<file path="src/rtl/cpu_pkg.sv">
// Shared encodings between the register datapath and the control unit:
// bus-source select codes and the bit positions inside the strobe vectors.
package cpu_pkg;

  localparam int DATA_W = 16;

  typedef enum logic [3:0] {
    SRC_NONE = 4'd0,
    SRC_PC   = 4'd1,
    SRC_AR   = 4'd2,
    SRC_IR   = 4'd4,
    SRC_AC   = 4'd5,
    SRC_R    = 4'd6,
    SRC_R1   = 4'd7,
    SRC_R2   = 4'd8,
    SRC_R3   = 4'd9,
    SRC_R4   = 4'd10,
    SRC_DM   = 4'd12,
    SRC_IM   = 4'd13,
    SRC_AC2  = 4'd14
  } src_e;

  // write_en bit positions
  localparam int WE_PC     = 1;
  localparam int WE_AR     = 2;
  localparam int WE_IR     = 3;
  localparam int WE_AC     = 4;
  localparam int WE_R      = 5;
  localparam int WE_R4     = 7;
  localparam int WE_R3     = 8;
  localparam int WE_R2     = 9;
  localparam int WE_R1     = 10;
  localparam int WE_DM     = 11;
  localparam int WE_AC_ALU = 12;

  // inc_en / clr_en bit positions
  localparam int INC_PC = 1;
  localparam int INC_AC = 4;
  localparam int CLR_PC = 1;
  localparam int CLR_AR = 2;
  localparam int CLR_AC = 4;

endpackage

</file>
<file path="src/rtl/datapath_regs_if.sv">
// Control/memory-facing signal bundle of the register datapath.
// master = control unit and memories, slave = the datapath itself.
interface datapath_regs_if;
  logic [3:0]  read_en;
  logic [15:0] write_en;
  logic [15:0] inc_en;
  logic [15:0] clr_en;
  logic [15:0] alu_result;
  logic [15:0] ac_q;
  logic [15:0] r_q;
  logic [15:0] im_addr;
  logic [15:0] im_rdata;
  logic [15:0] dm_addr;
  logic [15:0] dm_wdata;
  logic        dm_we;
  logic [15:0] dm_rdata;
  logic [4:0]  instruction;
  logic        z;

  modport master (
    output read_en, write_en, inc_en, clr_en, alu_result, im_rdata, dm_rdata,
    input  ac_q, r_q, im_addr, dm_addr, dm_wdata, dm_we, instruction, z
  );

  modport slave (
    input  read_en, write_en, inc_en, clr_en, alu_result, im_rdata, dm_rdata,
    output ac_q, r_q, im_addr, dm_addr, dm_wdata, dm_we, instruction, z
  );
endinterface

</file>
<file path="src/rtl/datapath_regs_reg16.sv">
// One 16-bit datapath register: clear beats load beats increment beats hold.
module reg16 (
  input  logic        clk,
  input  logic        rst,
  input  logic        clr,
  input  logic        load,
  input  logic        inc,
  input  logic [15:0] d,
  output logic [15:0] q
);

  logic [15:0] q_reg;

  always_ff @(posedge clk or posedge rst) begin
    if (rst)       q_reg <= 16'h0000;
    else if (clr)  q_reg <= 16'h0000;
    else if (load) q_reg <= d;
    else if (inc)  q_reg <= q_reg + 16'd1;
  end

  assign q = q_reg;

endmodule

</file>
<file path="src/rtl/datapath_regs.sv">
// Register file of the accumulator CPU around a single shared 16-bit bus.
// Every register samples the bus value present before the edge, so self-loads are safe.
module datapath_regs
  import cpu_pkg::*;
(
  input  logic             clk,
  input  logic             rst,
  datapath_regs_if.slave   bus_if
);

  logic [15:0] bus;
  logic [15:0] pc_q, ar_q, ir_q, ac_q, r_q;
  logic [15:0] gp_q [4];   // R1..R4
  logic [15:0] ac_d;
  logic        ac_load;

  always_comb begin
    bus = 16'h0000;
    case (src_e'(bus_if.read_en))
      SRC_PC:  bus = pc_q;
      SRC_AR:  bus = ar_q;
      SRC_IR:  bus = {5'b0, ir_q[15:5]};
      SRC_AC:  bus = ac_q;
      SRC_R:   bus = r_q;
      SRC_R1:  bus = gp_q[0];
      SRC_R2:  bus = gp_q[1];
      SRC_R3:  bus = gp_q[2];
      SRC_R4:  bus = gp_q[3];
      SRC_DM:  bus = bus_if.dm_rdata;
      SRC_IM:  bus = bus_if.im_rdata;
      SRC_AC2: bus = ac_q;
      default: bus = 16'h0000;
    endcase
  end

  // A bus load into AC outranks the ALU write-back when both strobe together.
  assign ac_load = bus_if.write_en[WE_AC] | bus_if.write_en[WE_AC_ALU];
  assign ac_d    = bus_if.write_en[WE_AC] ? bus : bus_if.alu_result;

  reg16 u_pc (.clk(clk), .rst(rst), .clr(bus_if.clr_en[CLR_PC]), .load(bus_if.write_en[WE_PC]),
              .inc(bus_if.inc_en[INC_PC]), .d(bus), .q(pc_q));
  reg16 u_ar (.clk(clk), .rst(rst), .clr(bus_if.clr_en[CLR_AR]), .load(bus_if.write_en[WE_AR]),
              .inc(1'b0), .d(bus), .q(ar_q));
  reg16 u_ir (.clk(clk), .rst(rst), .clr(1'b0), .load(bus_if.write_en[WE_IR]),
              .inc(1'b0), .d(bus), .q(ir_q));
  reg16 u_ac (.clk(clk), .rst(rst), .clr(bus_if.clr_en[CLR_AC]), .load(ac_load),
              .inc(bus_if.inc_en[INC_AC]), .d(ac_d), .q(ac_q));
  reg16 u_r  (.clk(clk), .rst(rst), .clr(1'b0), .load(bus_if.write_en[WE_R]),
              .inc(1'b0), .d(bus), .q(r_q));

  // R1..R4 sit on descending write_en bits 10..7.
  generate
    for (genvar gi = 0; gi < 4; gi++) begin : g_gp
      reg16 u_gp (.clk(clk), .rst(rst), .clr(1'b0), .load(bus_if.write_en[WE_R1 - gi]),
                  .inc(1'b0), .d(bus), .q(gp_q[gi]));
    end
  endgenerate

  assign bus_if.ac_q        = ac_q;
  assign bus_if.r_q         = r_q;
  assign bus_if.im_addr     = pc_q;
  assign bus_if.dm_addr     = ar_q;
  assign bus_if.dm_wdata    = bus;
  assign bus_if.dm_we       = bus_if.write_en[WE_DM];
  assign bus_if.instruction = ir_q[4:0];
  assign bus_if.z           = (ac_q == 16'h0000);

  logic unused_strobes;
  assign unused_strobes = ^{bus_if.write_en[0], bus_if.write_en[6], bus_if.write_en[15:13],
                            bus_if.inc_en[15:5], bus_if.inc_en[3:2], bus_if.inc_en[0],
                            bus_if.clr_en[15:5], bus_if.clr_en[3], bus_if.clr_en[0]};

endmodule

</file>
<file path="src/flat_wrapper.sv">
// flat-port wrapper written by rule: the top's interface ports become plain ports
module datapath_regs_flat import cpu_pkg::*;
  (clk, rst, bus_if_read_en, bus_if_write_en, bus_if_inc_en, bus_if_clr_en, bus_if_alu_result, bus_if_im_rdata, bus_if_dm_rdata, bus_if_ac_q, bus_if_r_q, bus_if_im_addr, bus_if_dm_addr, bus_if_dm_wdata, bus_if_dm_we, bus_if_instruction, bus_if_z);
  datapath_regs_if bus_if_i ();
  input  logic clk;
  input  logic rst;
  input wire logic [$bits(bus_if_i.read_en)-1:0] bus_if_read_en;
  input wire logic [$bits(bus_if_i.write_en)-1:0] bus_if_write_en;
  input wire logic [$bits(bus_if_i.inc_en)-1:0] bus_if_inc_en;
  input wire logic [$bits(bus_if_i.clr_en)-1:0] bus_if_clr_en;
  input wire logic [$bits(bus_if_i.alu_result)-1:0] bus_if_alu_result;
  input wire logic [$bits(bus_if_i.im_rdata)-1:0] bus_if_im_rdata;
  input wire logic [$bits(bus_if_i.dm_rdata)-1:0] bus_if_dm_rdata;
  output wire logic [$bits(bus_if_i.ac_q)-1:0] bus_if_ac_q;
  output wire logic [$bits(bus_if_i.r_q)-1:0] bus_if_r_q;
  output wire logic [$bits(bus_if_i.im_addr)-1:0] bus_if_im_addr;
  output wire logic [$bits(bus_if_i.dm_addr)-1:0] bus_if_dm_addr;
  output wire logic [$bits(bus_if_i.dm_wdata)-1:0] bus_if_dm_wdata;
  output wire logic [$bits(bus_if_i.dm_we)-1:0] bus_if_dm_we;
  output wire logic [$bits(bus_if_i.instruction)-1:0] bus_if_instruction;
  output wire logic [$bits(bus_if_i.z)-1:0] bus_if_z;
  assign bus_if_i.read_en = bus_if_read_en;
  assign bus_if_i.write_en = bus_if_write_en;
  assign bus_if_i.inc_en = bus_if_inc_en;
  assign bus_if_i.clr_en = bus_if_clr_en;
  assign bus_if_i.alu_result = bus_if_alu_result;
  assign bus_if_i.im_rdata = bus_if_im_rdata;
  assign bus_if_i.dm_rdata = bus_if_dm_rdata;
  assign bus_if_ac_q = bus_if_i.ac_q;
  assign bus_if_r_q = bus_if_i.r_q;
  assign bus_if_im_addr = bus_if_i.im_addr;
  assign bus_if_dm_addr = bus_if_i.dm_addr;
  assign bus_if_dm_wdata = bus_if_i.dm_wdata;
  assign bus_if_dm_we = bus_if_i.dm_we;
  assign bus_if_instruction = bus_if_i.instruction;
  assign bus_if_z = bus_if_i.z;
  datapath_regs u_core (.clk(clk), .rst(rst), .bus_if(bus_if_i));
endmodule
</file>
<file path="config.mk">
export PLATFORM = ihp-sg13g2
export DESIGN_NAME = datapath_regs_flat
export DESIGN_NICKNAME = d
export VERILOG_FILES = /design/src/rtl/cpu_pkg.sv /design/src/rtl/datapath_regs_if.sv /design/src/rtl/datapath_regs_reg16.sv /design/src/rtl/datapath_regs.sv /design/src/flat_wrapper.sv
export SDC_FILE = /design/constraint.sdc
export NUM_CORES = 1
export LEC_CHECK = 0
export ABC_AREA = 0
export CORE_ASPECT_RATIO = 0.8
export CORE_MARGIN = 20
export CORE_UTILIZATION = 50
export DETAILED_ROUTE_END_ITERATION = 8
export DONT_BUFFER_PORTS = 1
export GPL_TIMING_DRIVEN = 0
export PLACE_DENSITY = 0.67
export SLEW_MARGIN = 10
export SYNTH_ARGS = -nofsm -noshare
export SYNTH_HDL_FRONTEND = slang
export SYNTH_SLANG_ARGS = --single-unit
</file>
<file path="constraint.sdc">
create_clock -name clk -period 7.4 [get_ports clk]
set_clock_uncertainty 0.1 [all_clocks]
set_input_delay 0.37 -clock clk [delete_from_list [all_inputs] [get_ports clk]]
set_output_delay 0.37 -clock clk [all_outputs]
set_load 0.05 [all_outputs]
</file>
==> results of run 1 <==
## layout by cell type, fill, tap and decap left out, types with 20 or more instances in the layout
| master | netlist | final |
|---|---|---|
| nor2b_1 | 21 | 21 |
| buf_2 | 23 | 23 |
| xnor2_1 | 23 | 23 |
| inv_1 | 42 | 58 |
| mux2_1 | 21 | 21 |
| dfrbpq_1 | 144 | 144 |
| buf_16 | 4 | 20 |
| nor2_1 | 132 | 132 |
| a21oi_1 | 151 | 151 |
| buf_8 | 4 | 37 |
| nand2_1 | 40 | 40 |
| nand3_1 | 35 | 35 |
| buf_4 | 20 | 20 |
| o21ai_1 | 73 | 73 |
| buf_1 | 53 | 150 |
| a22oi_1 | 49 | 49 |
## cells by family (layout without fill, tap and decap cells)
| logic type | Yosys count | count (layout) |
|---|---|---|
| compound gates | 292 | 292 |
| buf+inv | 147 | 310 |
| mux | 21 | 21 |
| xor+xnor | 29 | 29 |
| simple gates | 323 | 323 |
| flops | 144 | 144 |
## final cells by class
| class | count | area share |
|---|---|---|
| buffer | 104 | 0.0675 |
| clock buffer | 49 | 0.0875 |
| inverter | 43 | 0.0137 |
| sequential | 144 | 0.411 |
| multi-input combinational | 665 | 0.374 |
| clock inverter | 16 | 0.00507 |
| timing repair buffer | 98 | 0.0419 |
## worst max-delay path by stage
stage | depth (start not counted) | slack (ns) | to | from
4_1_cts | 12 | 4.13 | bus_if_dm_wdata[10] | bus_if_read_en[3]
5_1_grt | 12 | 4.04 | bus_if_dm_wdata[10] | bus_if_read_en[3]
2_1_floorplan | 1 | 4.27 | u_core.g_gp[0].u_gp.q[0]$_DFFE_PP0P_ | rst
6_report | 12 | 4.11 | bus_if_dm_wdata[10] | bus_if_read_en[3]
3_5_place_dp | 12 | 4.15 | bus_if_dm_wdata[10] | bus_if_read_en[3]
3_3_place_gp | 1 | 3.27 | u_core.u_ac.q[9]$_DFFE_PP0P_ | rst
## critical path, stage by stage
cell and delay [ns]:
buf_16 0.05, buf_1 0.19, buf_8 0.14, buf_1 0.24, buf_16 0.15, buf_1 0.24, nand3_1 0.13, a22oi_1 0.16
nor2_1 0.14, nor4_2 0.31, buf_1 0.38, inv_1 0.31
## per-layer routing
metal / track usage / vias up / share of wire
Metal1: - / 3722 / -
Metal3: 0.230 / 401 / 0.47
Metal5: 0.00114 / - / 0.0036
Metal4: 0.0105 / 15 / 0.070
Metal2: 0.319 / 3902 / 0.45
## report_power, final
group | switching (W) | total [W] | internal (W)
Sequential | 0.000105 | 0.00126 | 0.00115
Clock | 0.000296 | 0.000944 | 0.000647
Combinational | 0.000187 | 0.000278 | 0.0000909
Total | 0.000588 | 0.00248 | 0.00189
## metrics by stage
step / instances / total power, W
after floorplan: 956 / 0.00142
after global placement: 956 / 0.00152
after detailed placement: 1053 / 0.00153
after CTS: 1119 / 0.00247
after global routing: 1119 / 0.00254
final: 1119 / 0.00248
==> flow_metrics.py, run 1 <==
metrics = {
    "run_status": {
        "status": "finished with violations",
        "violations": "max-fanout violations",
    },
    "layout": {
        "area_growth_pct": 15.5,
        "nNetsFinal": 1207,
        "final_area_um2": 17200,
        "drive_gt1_frac": 0.0965,
        "multi_input_area_um2": 6420,
        "antennaDiodeCount": 0,
        "utilization": 0.590,
        "regArea_um2": 7050,
        "largest_reg_flops": 64,
        "n_fill_cell": 1529,
    },
    "min_path": {
        "min_to": "u_core.u_ac.q[9]$_DFFE_PP0P_",
        "hp-class": "in -> reg",
        "min_from": "bus_if_alu_result[9]",
        "holdPathStages": 2,
    },
    "logic_synthesis": {
        "synthXorXnorAreaFrac": 0.0283,
        "syn_avg_cell_area_um2": 15.6,
        "synthCells": 956,
        "ys_types": 35,
        "syn_nets": 1058,
        "ys_ff_latch": 144,
        "synth_comb_area_leader": "compound AO/OA/AOI/OAI gates",
        "synth_commonest_cells": "151 x a21oi_1, 144 x dfrbpq_1, 132 x nor2_1",
        "synth_warnings": 1,
        "synth_compound_area_frac": 0.190,
        "synth.most_common_cell": "a21oi_1",
        "synthSimpleGateAreaFrac": 0.188,
        "yosysTopAreaCellShare": 0.474,
        "yosysTopAreaCell": "dfrbpq_1",
        "synth_mux_area_frac": 0.0256,
        "ys_dominant_reg_cell": "dfrbpq_1",
        "syn_area_um2": 14900,
        "yosys-top-cells-area": "dfrbpq_1 47%, a21oi_1 9.2%, nor2_1 6.4%",
        "ys_seq_area_frac": 0.474,
    },
    "clocking": {
        "ctsHtreeMaxLevel": 5,
        "cts_resized": 0,
        "cts_tree": "built",
        "clock_latency_ns": 0.38,
        "clk_path_buf_depth": 3,
        "post-cts-setup-buffers": 0,
        "cts_buffers": 49,
        "cts_root_buf": "buf_8",
        "cts.reportedPaths.clkPinSlew_ns": 0.02,
        "cts_num_sinks": 144,
        "ctsHoldBuffers": 1,
    },
    "setup_path": {
        "required_ns": 6.93,
        "cp.arrival_ns": 2.82,
        "path_class": "in -> out",
        "reg2reg_depth": 5,
        "r2r_start": "u_core.u_ac.q[7]$_DFFE_PP0P_",
        "critPathMaxFanout": 8,
        "r2r-end": "u_core.u_ac.q[15]$_DFFE_PP0P_",
        "endpoint_kind": "output pin",
        "r2r_slack_ns": 5.60,
        "setup.worst_path.start_class": "input pin",
    },
    "grt": {
        "grt_max_degree": 17,
        "grt_pass1_wl_um": 66500,
        "grt_overflow": 0,
        "gr-usage-all-layers": 0.137,
        "grt_pass1_vias": 7913,
        "antenna_found_initial": 0,
    },
    "timing": {
        "tightest_slew_ns": 0.419,
        "hold-worst-slack_ns": 0.0537,
        "setup_viol": 0,
        "hold_viol_final": 0,
        "rsz0062_at_grt": "false",
        "fmax_mhz": 304,
        "drv_slew": 0,
        "setup_slack_ns": 4.11,
        "min_period_over_period": 0.444,
        "setup_tns_ns": 0,
        "fanout_violations": 1,
        "relSlewSlack": 0.833,
        "finalCriticalPeriod_ns": 3.29,
    },
    "placed_design": {
        "hpwl_um": 36900,
        "post-place-ws_ns": 4.15,
        "place.port_buffers": 0,
        "post_dp_cell_area_um2": 15600,
        "place_congestion": 0.575,
    },
    "floorplan": {
        "die_h_um": 194,
        "pin_count": 189,
        "dieArea_um2": 45200,
        "start_util": 0.511,
        "die_w_um": 233,
        "core_area_um2": 29100,
        "row_count": 40,
        "nWellTaps": 0,
    },
    "run": {
        "max_cap_violations": 0,
    },
    "drt": {
        "wl_metal3_um": 22300,
        "wl_metal4_um": 3300,
        "vias": 8040,
        "post_drt_wl_per_cell_um": 42.2,
        "routed_wl_um": 47200,
        "dr.first_iter.drc_count": 748,
        "viasPerCell": 7.18,
        "antenna_left": 0,
        "metal2_length_um": 21400,
        "drc_errors": 0,
        "dr.pass1.iters": 5,
    },
    "power": {
        "p_per_area_nw_per_um2": 144,
        "leakagePower_nw": 860,
        "ir_drop_mv": 3.33,
    },
}
No activity file was read; power rests on OpenSTA's default activity.
==> run 2, diff against run 1 <==
==> constraint.sdc (replaced) <==
create_clock -name clk -period 3.1 [get_ports clk]
set_clock_uncertainty 0.1 [all_clocks]
set_input_delay 0.155 -clock clk [delete_from_list [all_inputs] [get_ports clk]]
set_output_delay 0.155 -clock clk [all_outputs]
set_load 0.05 [all_outputs]
==> run 2 against run 1 <==
  * The flow still finishes with violations (max-fanout violations)
  * Critical path type unchanged
  * Design area increased by 2.9%
  * Core utilization increased by 1.7 points
  * Critical path depth unchanged
  * Via count increased by 1.9%
  * Cell count increased by 2.7%
  * Register-to-register slack got worse by 4.6 ns
  * Global-route usage increased by 0.092 points
  * Non-clock buffer count increased by 30
  * Power increased by 140%
  * Sequential power increased by 140%
==> flow_metrics.py, run 2 (synthesis results as in run 1) <==
metrics = {
    "timing": {
        "tightest_slew_ns": 0.429,
        "relSlewSlack": 0.829,
        "setup_viol": 0,
        "fanout_violations": 1,
        "min_period_over_period": 0.928,
        "rsz0062_at_grt": "false",
        "setup_slack_ns": 0.222,
        "hold_viol_final": 0,
        "finalCriticalPeriod_ns": 2.88,
        "fmax_mhz": 348,
        "drv_slew": 0,
    },
    "layout": {
        "antennaDiodeCount": 0,
        "area_growth_pct": 18.8,
        "regArea_um2": 7050,
        "n_fill_cell": 1491,
        "final_cell_mix": "151 x a21oi_1, 150 x buf_1, 144 x dfrbpq_1, 132 x nor2_1, 73 x o21ai_1",
        "final_area_um2": 17700,
        "nNetsFinal": 1237,
        "drive_gt1_frac": 0.0940,
        "largest_reg_flops": 64,
        "layout_commonest_cell": "a21oi_1",
        "multi_input_area_um2": 6420,
    },
    "power": {
        "leakagePower_nw": 841,
        "switching_share": 0.237,
        "clkPwrFrac": 0.379,
        "ir_drop_mv": 7.92,
        "share_seq_of_total_power": 0.504,
        "finalPower_w": 0.00594,
        "power.internal_w": 0.00453,
        "pwr-share-comb": 0.116,
        "p_per_area_nw_per_um2": 336,
        "p_switching_w": 0.00141,
    },
    "clocking": {
        "ctsHoldBuffers": 31,
        "cts_root_buf": "buf_8",
        "clock_latency_ns": 0.37,
        "cts_num_sinks": 144,
        "cts_buffers": 49,
        "cts_tree": "built",
        "cts_resized": 0,
        "clk_path_buf_depth": 3,
        "cts.reportedPaths.clkPinSlew_ns": 0.02,
        "post-cts-setup-buffers": 0,
        "ctsHtreeMaxLevel": 5,
    },
    "grt": {
        "grt_max_degree": 17,
        "grt_overflow": 0,
        "gr-usage-all-layers": 0.138,
        "grt_pass1_wl_um": 67200,
        "antenna_found_initial": 0,
        "grt_pass1_vias": 8056,
    },
    "setup_path": {
        "path_class": "in -> out",
        "r2r-end": "u_core.u_ac.q[14]$_DFFE_PP0P_",
        "slowest_stage": "buf_1",
        "cp.arrival_ns": 2.62,
        "path_cells": "buf_16 > buf_1 > buf_8 > buf_1 > buf_16 > buf_1 > nand3_1 > a22oi_1 > nor2_1 > nor4_2 > buf_1 > inv_1",
        "setup.worst_path.start_class": "input pin",
        "endpoint_kind": "output pin",
        "r2r_start": "u_core.u_ac.q[7]$_DFFE_PP0P_",
        "reg2reg_depth": 7,
        "r2r_slack_ns": 1.05,
        "slowest_delay_ns": 0.41,
        "required_ns": 2.84,
        "cpMostUsedCell": "buf_1",
        "crit_start": "bus_if_read_en[3]",
        "critPathMaxFanout": 8,
    },
    "drt": {
        "routed_wl_um": 47600,
        "post_drt_wl_per_cell_um": 41.4,
        "drc_errors": 0,
        "dr.pass1.iters": 5,
        "vias": 8191,
        "viasPerCell": 7.13,
        "antenna_left": 0,
        "dr.first_iter.drc_count": 755,
    },
    "min_path": {
        "min_to": "u_core.u_ac.q[3]$_DFFE_PP0P_",
        "holdPathStages": 4,
        "hp-class": "in -> reg",
        "min_from": "bus_if_clr_en[4]",
    },
    "floorplan": {
        "die_w_um": 233,
        "nWellTaps": 0,
        "row_count": 40,
        "core_area_um2": 29100,
        "start_util": 0.511,
        "die_h_um": 194,
        "dieArea_um2": 45200,
        "pin_count": 189,
    },
    "placed_design": {
        "post-place-ws_ns": 0.278,
        "place_congestion": 0.575,
        "place.port_buffers": 0,
        "post_dp_cell_area_um2": 15600,
        "hpwl_um": 36900,
    },
    "run": {
        "max_cap_violations": 0,
    },
    "run_status": {
        "violations": "max-fanout violations",
        "status": "finished with violations",
    },
}
[run 2: critical path: cells and delay by family]
family | cells | cell delay (ns)
AO/OA/AOI/OAI | 1 | 0.15
buffers and inverters | 8 | 1.75
AND/OR/NAND/NOR | 3 | 0.57
[run 2: worst max path at each step]
stage,endpoint,slack [ns],cells after the start
after global routing,bus_if_dm_wdata[10],0.17,12
after detailed placement,bus_if_dm_wdata[10],0.28,12
after global placement,u_core.u_ac.q[9]$_DFFE_PP0P_,-0.81,1
final,bus_if_dm_wdata[10],0.22,12
after floorplan,u_core.g_gp[0].u_gp.q[0]$_DFFE_PP0P_,0.18,1
after CTS,bus_if_dm_wdata[10],0.26,12
[run 2: area by class of cell]
| type | instances | share of cell area |
|---|---|---|
| repair buffers | 128 | 0.0685 |
| inverters | 43 | 0.0133 |
| clock inverters | 16 | 0.00493 |
| plain buffers | 104 | 0.0656 |
| multi-input cells | 665 | 0.363 |
| flip-flops and latches | 144 | 0.399 |
| clock buffers | 49 | 0.0851 |
[run 2: power groups by stage]
stage	logic [W]	registers [W]	clock network (W)
3_3_place_gp	0.000594	0.00304	0
4_1_cts	0.000679	0.00300	0.00224
6_report	0.000690	0.00300	0.00225
5_1_grt	0.000740	0.00302	0.00234
3_5_place_dp	0.000649	0.00301	0
2_1_floorplan	0.000432	0.00297	0
[run 2: per-layer routing]
metal,part of all wire,global-route usage,wire [um],vias up
Metal1,-,-,-,3789
Metal2,0.45,0.325,21400,3939
Metal3,0.47,0.230,22400,447
Metal4,0.074,0.00878,3510,16
Metal5,0.0039,0.00114,184,-
[run 2: per-stage QoR]
| step | setup TNS [ns] | utilization | std cells | hold WS (ns) |
|---|---|---|---|---|
| finish | 0 | 0.607 | 1149 | 0.0405 |
| CTS | 0 | 0.607 | 1149 | 0.0165 |
| global placement | -111.20 | 0.511 | 956 | 0.113 |
| detailed placement | 0 | 0.535 | 1053 | 0.115 |
| floorplan | 0 | - | 956 | 0.111 |
| global route | 0 | 0.607 | 1149 | 0.0398 |
==> run 3, diff against run 2 <==
--- a/config.mk
+++ b/config.mk
@@ -6,13 +6,15 @@
 export NUM_CORES = 1
 export LEC_CHECK = 0
 export ABC_AREA = 0
+export CELL_PAD_IN_SITES_DETAIL_PLACEMENT = 0
+export CELL_PAD_IN_SITES_GLOBAL_PLACEMENT = 1
 export CORE_ASPECT_RATIO = 0.8
 export CORE_MARGIN = 20
-export CORE_UTILIZATION = 50
+export CORE_UTILIZATION = 49
 export DETAILED_ROUTE_END_ITERATION = 8
 export DONT_BUFFER_PORTS = 1
 export GPL_TIMING_DRIVEN = 0
-export PLACE_DENSITY = 0.67
+export PLACE_DENSITY_LB_ADDON = 0.1
 export SLEW_MARGIN = 10
 export SYNTH_ARGS = -nofsm -noshare
 export SYNTH_HDL_FRONTEND = slang
==> run 3 against run 2 <==
  * The run still ends with max-fanout violations unresolved
  * Global-route usage is 0.25 points higher
  * Count of clock-buffer cells in the layout is the same
  * Routed wire length is 3.4% higher
  * Power up 0.30%
  * Worst hold slack hardly changed
  * Fmax is 1.9% lower
  * Non-clock buffer count stayed put
  * Largest cell class unchanged
  * Largest power group unchanged
==> flow_metrics.py, run 3 (synthesis results as in run 1) <==
metrics = {
    "run_status": {
        "status": "finished with violations",
        "violations": "max-fanout violations",
    },
    "power": {
        "ir_drop_mv": 6.44,
        "p_per_area_nw_per_um2": 337,
        "leakagePower_nw": 849,
        "clkPwrFrac": 0.381,
        "switching_share": 0.240,
        "power.internal_w": 0.00453,
        "finalPower_w": 0.00596,
        "p_switching_w": 0.00143,
        "pwr-share-comb": 0.117,
        "share_seq_of_total_power": 0.503,
    },
    "run": {
        "max_cap_violations": 0,
    },
    "grt": {
        "grt_max_degree": 17,
        "grt_pass1_wl_um": 69900,
        "antenna_found_initial": 0,
        "grt_overflow": 0,
        "grt_pass1_vias": 8230,
        "gr-usage-all-layers": 0.140,
    },
    "setup_path": {
        "path_class": "in -> out",
        "r2r_slack_ns": 1.02,
        "setup.worst_path.start_class": "input pin",
        "endpoint_kind": "output pin",
        "cp.arrival_ns": 2.68,
        "reg2reg_depth": 7,
        "r2r-end": "u_core.u_ac.q[14]$_DFFE_PP0P_",
        "r2r_start": "u_core.u_ac.q[8]$_DFFE_PP0P_",
        "critPathMaxFanout": 8,
        "required_ns": 2.84,
    },
    "timing": {
        "finalCriticalPeriod_ns": 2.93,
        "setup_viol": 0,
        "tightest_slew_ns": 0.436,
        "rsz0062_at_grt": "false",
        "drv_slew": 0,
        "fanout_violations": 1,
        "fmax_mhz": 341,
        "hold_viol_final": 0,
        "relSlewSlack": 0.826,
        "min_period_over_period": 0.946,
    },
    "floorplan": {
        "nWellTaps": 0,
        "dieArea_um2": 46000,
        "die_h_um": 196,
        "start_util": 0.506,
        "core_area_um2": 29400,
        "row_count": 40,
        "die_w_um": 235,
        "pin_count": 189,
    },
    "clocking": {
        "cts_buffers": 49,
        "cts_tree": "built",
        "cts_root_buf": "buf_8",
        "cts_num_sinks": 144,
        "ctsHtreeMaxLevel": 5,
        "clock_latency_ns": 0.38,
        "post-cts-setup-buffers": 0,
        "cts.reportedPaths.clkPinSlew_ns": 0.03,
        "clk_path_buf_depth": 3,
        "cts_resized": 0,
    },
    "min_path": {
        "min_to": "u_core.u_ac.q[2]$_DFFE_PP0P_",
        "hp-class": "in -> reg",
        "holdPathStages": 4,
        "min_from": "bus_if_clr_en[4]",
    },
    "layout": {
        "area_growth_pct": 18.8,
        "drive_gt1_frac": 0.0940,
        "nNetsFinal": 1237,
        "largest_reg_flops": 64,
        "final_cell_mix": "151 x a21oi_1, 151 x buf_1, 144 x dfrbpq_1, 132 x nor2_1, 73 x o21ai_1",
        "finalNonFillerCells": 1149,
        "antennaDiodeCount": 0,
    },
    "placed_design": {
        "place_congestion": 0.565,
        "place.port_buffers": 0,
        "hpwl_um": 38900,
        "place_inst": 1054,
    },
    "drt": {
        "dr.pass1.iters": 5,
        "drc_errors": 0,
        "antenna_left": 0,
        "post_drt_wl_per_cell_um": 42.8,
        "viasPerCell": 7.13,
        "vias": 8190,
        "routed_wl_um": 49200,
        "dr.first_iter.drc_count": 755,
    },
}
==> run 3: what timing repair did <==
item / in CTS / in global routing
hold buffers: 30 / 0
setup endpoints to repair: 0 / 0
hold endpoints to repair: 61 / 0
==> run 3: routing by layer <==
layer | vias to the layer above | track usage | routed length [um] | share of wire
Metal3 | 425 | 0.243 | 23700 | 0.48
Metal5 | - | 0 | 156 | 0.0032
Metal4 | 16 | 0.0110 | 3690 | 0.075
Metal2 | 3965 | 0.316 | 21700 | 0.44
Metal1 | 3784 | - | - | -
==> run 3: power by group through the flow <==
stage	clock network [W]	logic (W)	registers, W
finish	0.00227	0.000695	0.00300
global route	0.00235	0.000749	0.00302
CTS	0.00225	0.000686	0.00300
detailed placement	0	0.000656	0.00302
global placement	0	0.000597	0.00304
floorplan	0	0.000432	0.00297
==> run 3: per-stage QoR <==
step	setup TNS, ns	setup slack, ns	utilization	hold slack (ns)	area, um^2
final	0	0.167	0.601	0.0408	17700
after global routing	0	0.0237	0.601	0.0535	17700
after CTS	0	0.198	0.601	0.0180	17700
after detailed placement	0	0.181	0.530	0.116	15600
after global placement	-95.94	-0.719	0.506	0.115	14900
after floorplan	0	0.181	-	0.111	14900
==> run 3: cell type report <==
cell class | instances | area [um^2]
fillers | 1582 | 11700
inverters | 43 | 236
multi-input cells | 665 | 6420
clock inverters | 16 | 87.1
clock buffers | 49 | 1500
flip-flops and latches | 144 | 7050
plain buffers | 104 | 1160
repair buffers | 128 | 1200
==> run 3: worst max path at each step <==
stage	start	end
after floorplan	rst	u_core.g_gp[0].u_gp.q[0]$_DFFE_PP0P_
after global placement	rst	u_core.u_ac.q[11]$_DFFE_PP0P_
after detailed placement	bus_if_read_en[3]	bus_if_dm_wdata[10]
after CTS	bus_if_read_en[3]	bus_if_dm_wdata[10]
after global routing	bus_if_read_en[3]	bus_if_dm_wdata[10]
final	bus_if_read_en[3]	bus_if_dm_wdata[10]
==> run 3: critical path: stages <==
cell and delay [ns]:
buf_16 0.05, buf_1 0.18, buf_8 0.13, buf_1 0.27
buf_16 0.16, buf_1 0.23, nand3_1 0.14, a22oi_1 0.22
nor2_1 0.16, nor4_2 0.29, buf_1 0.37, inv_1 0.32
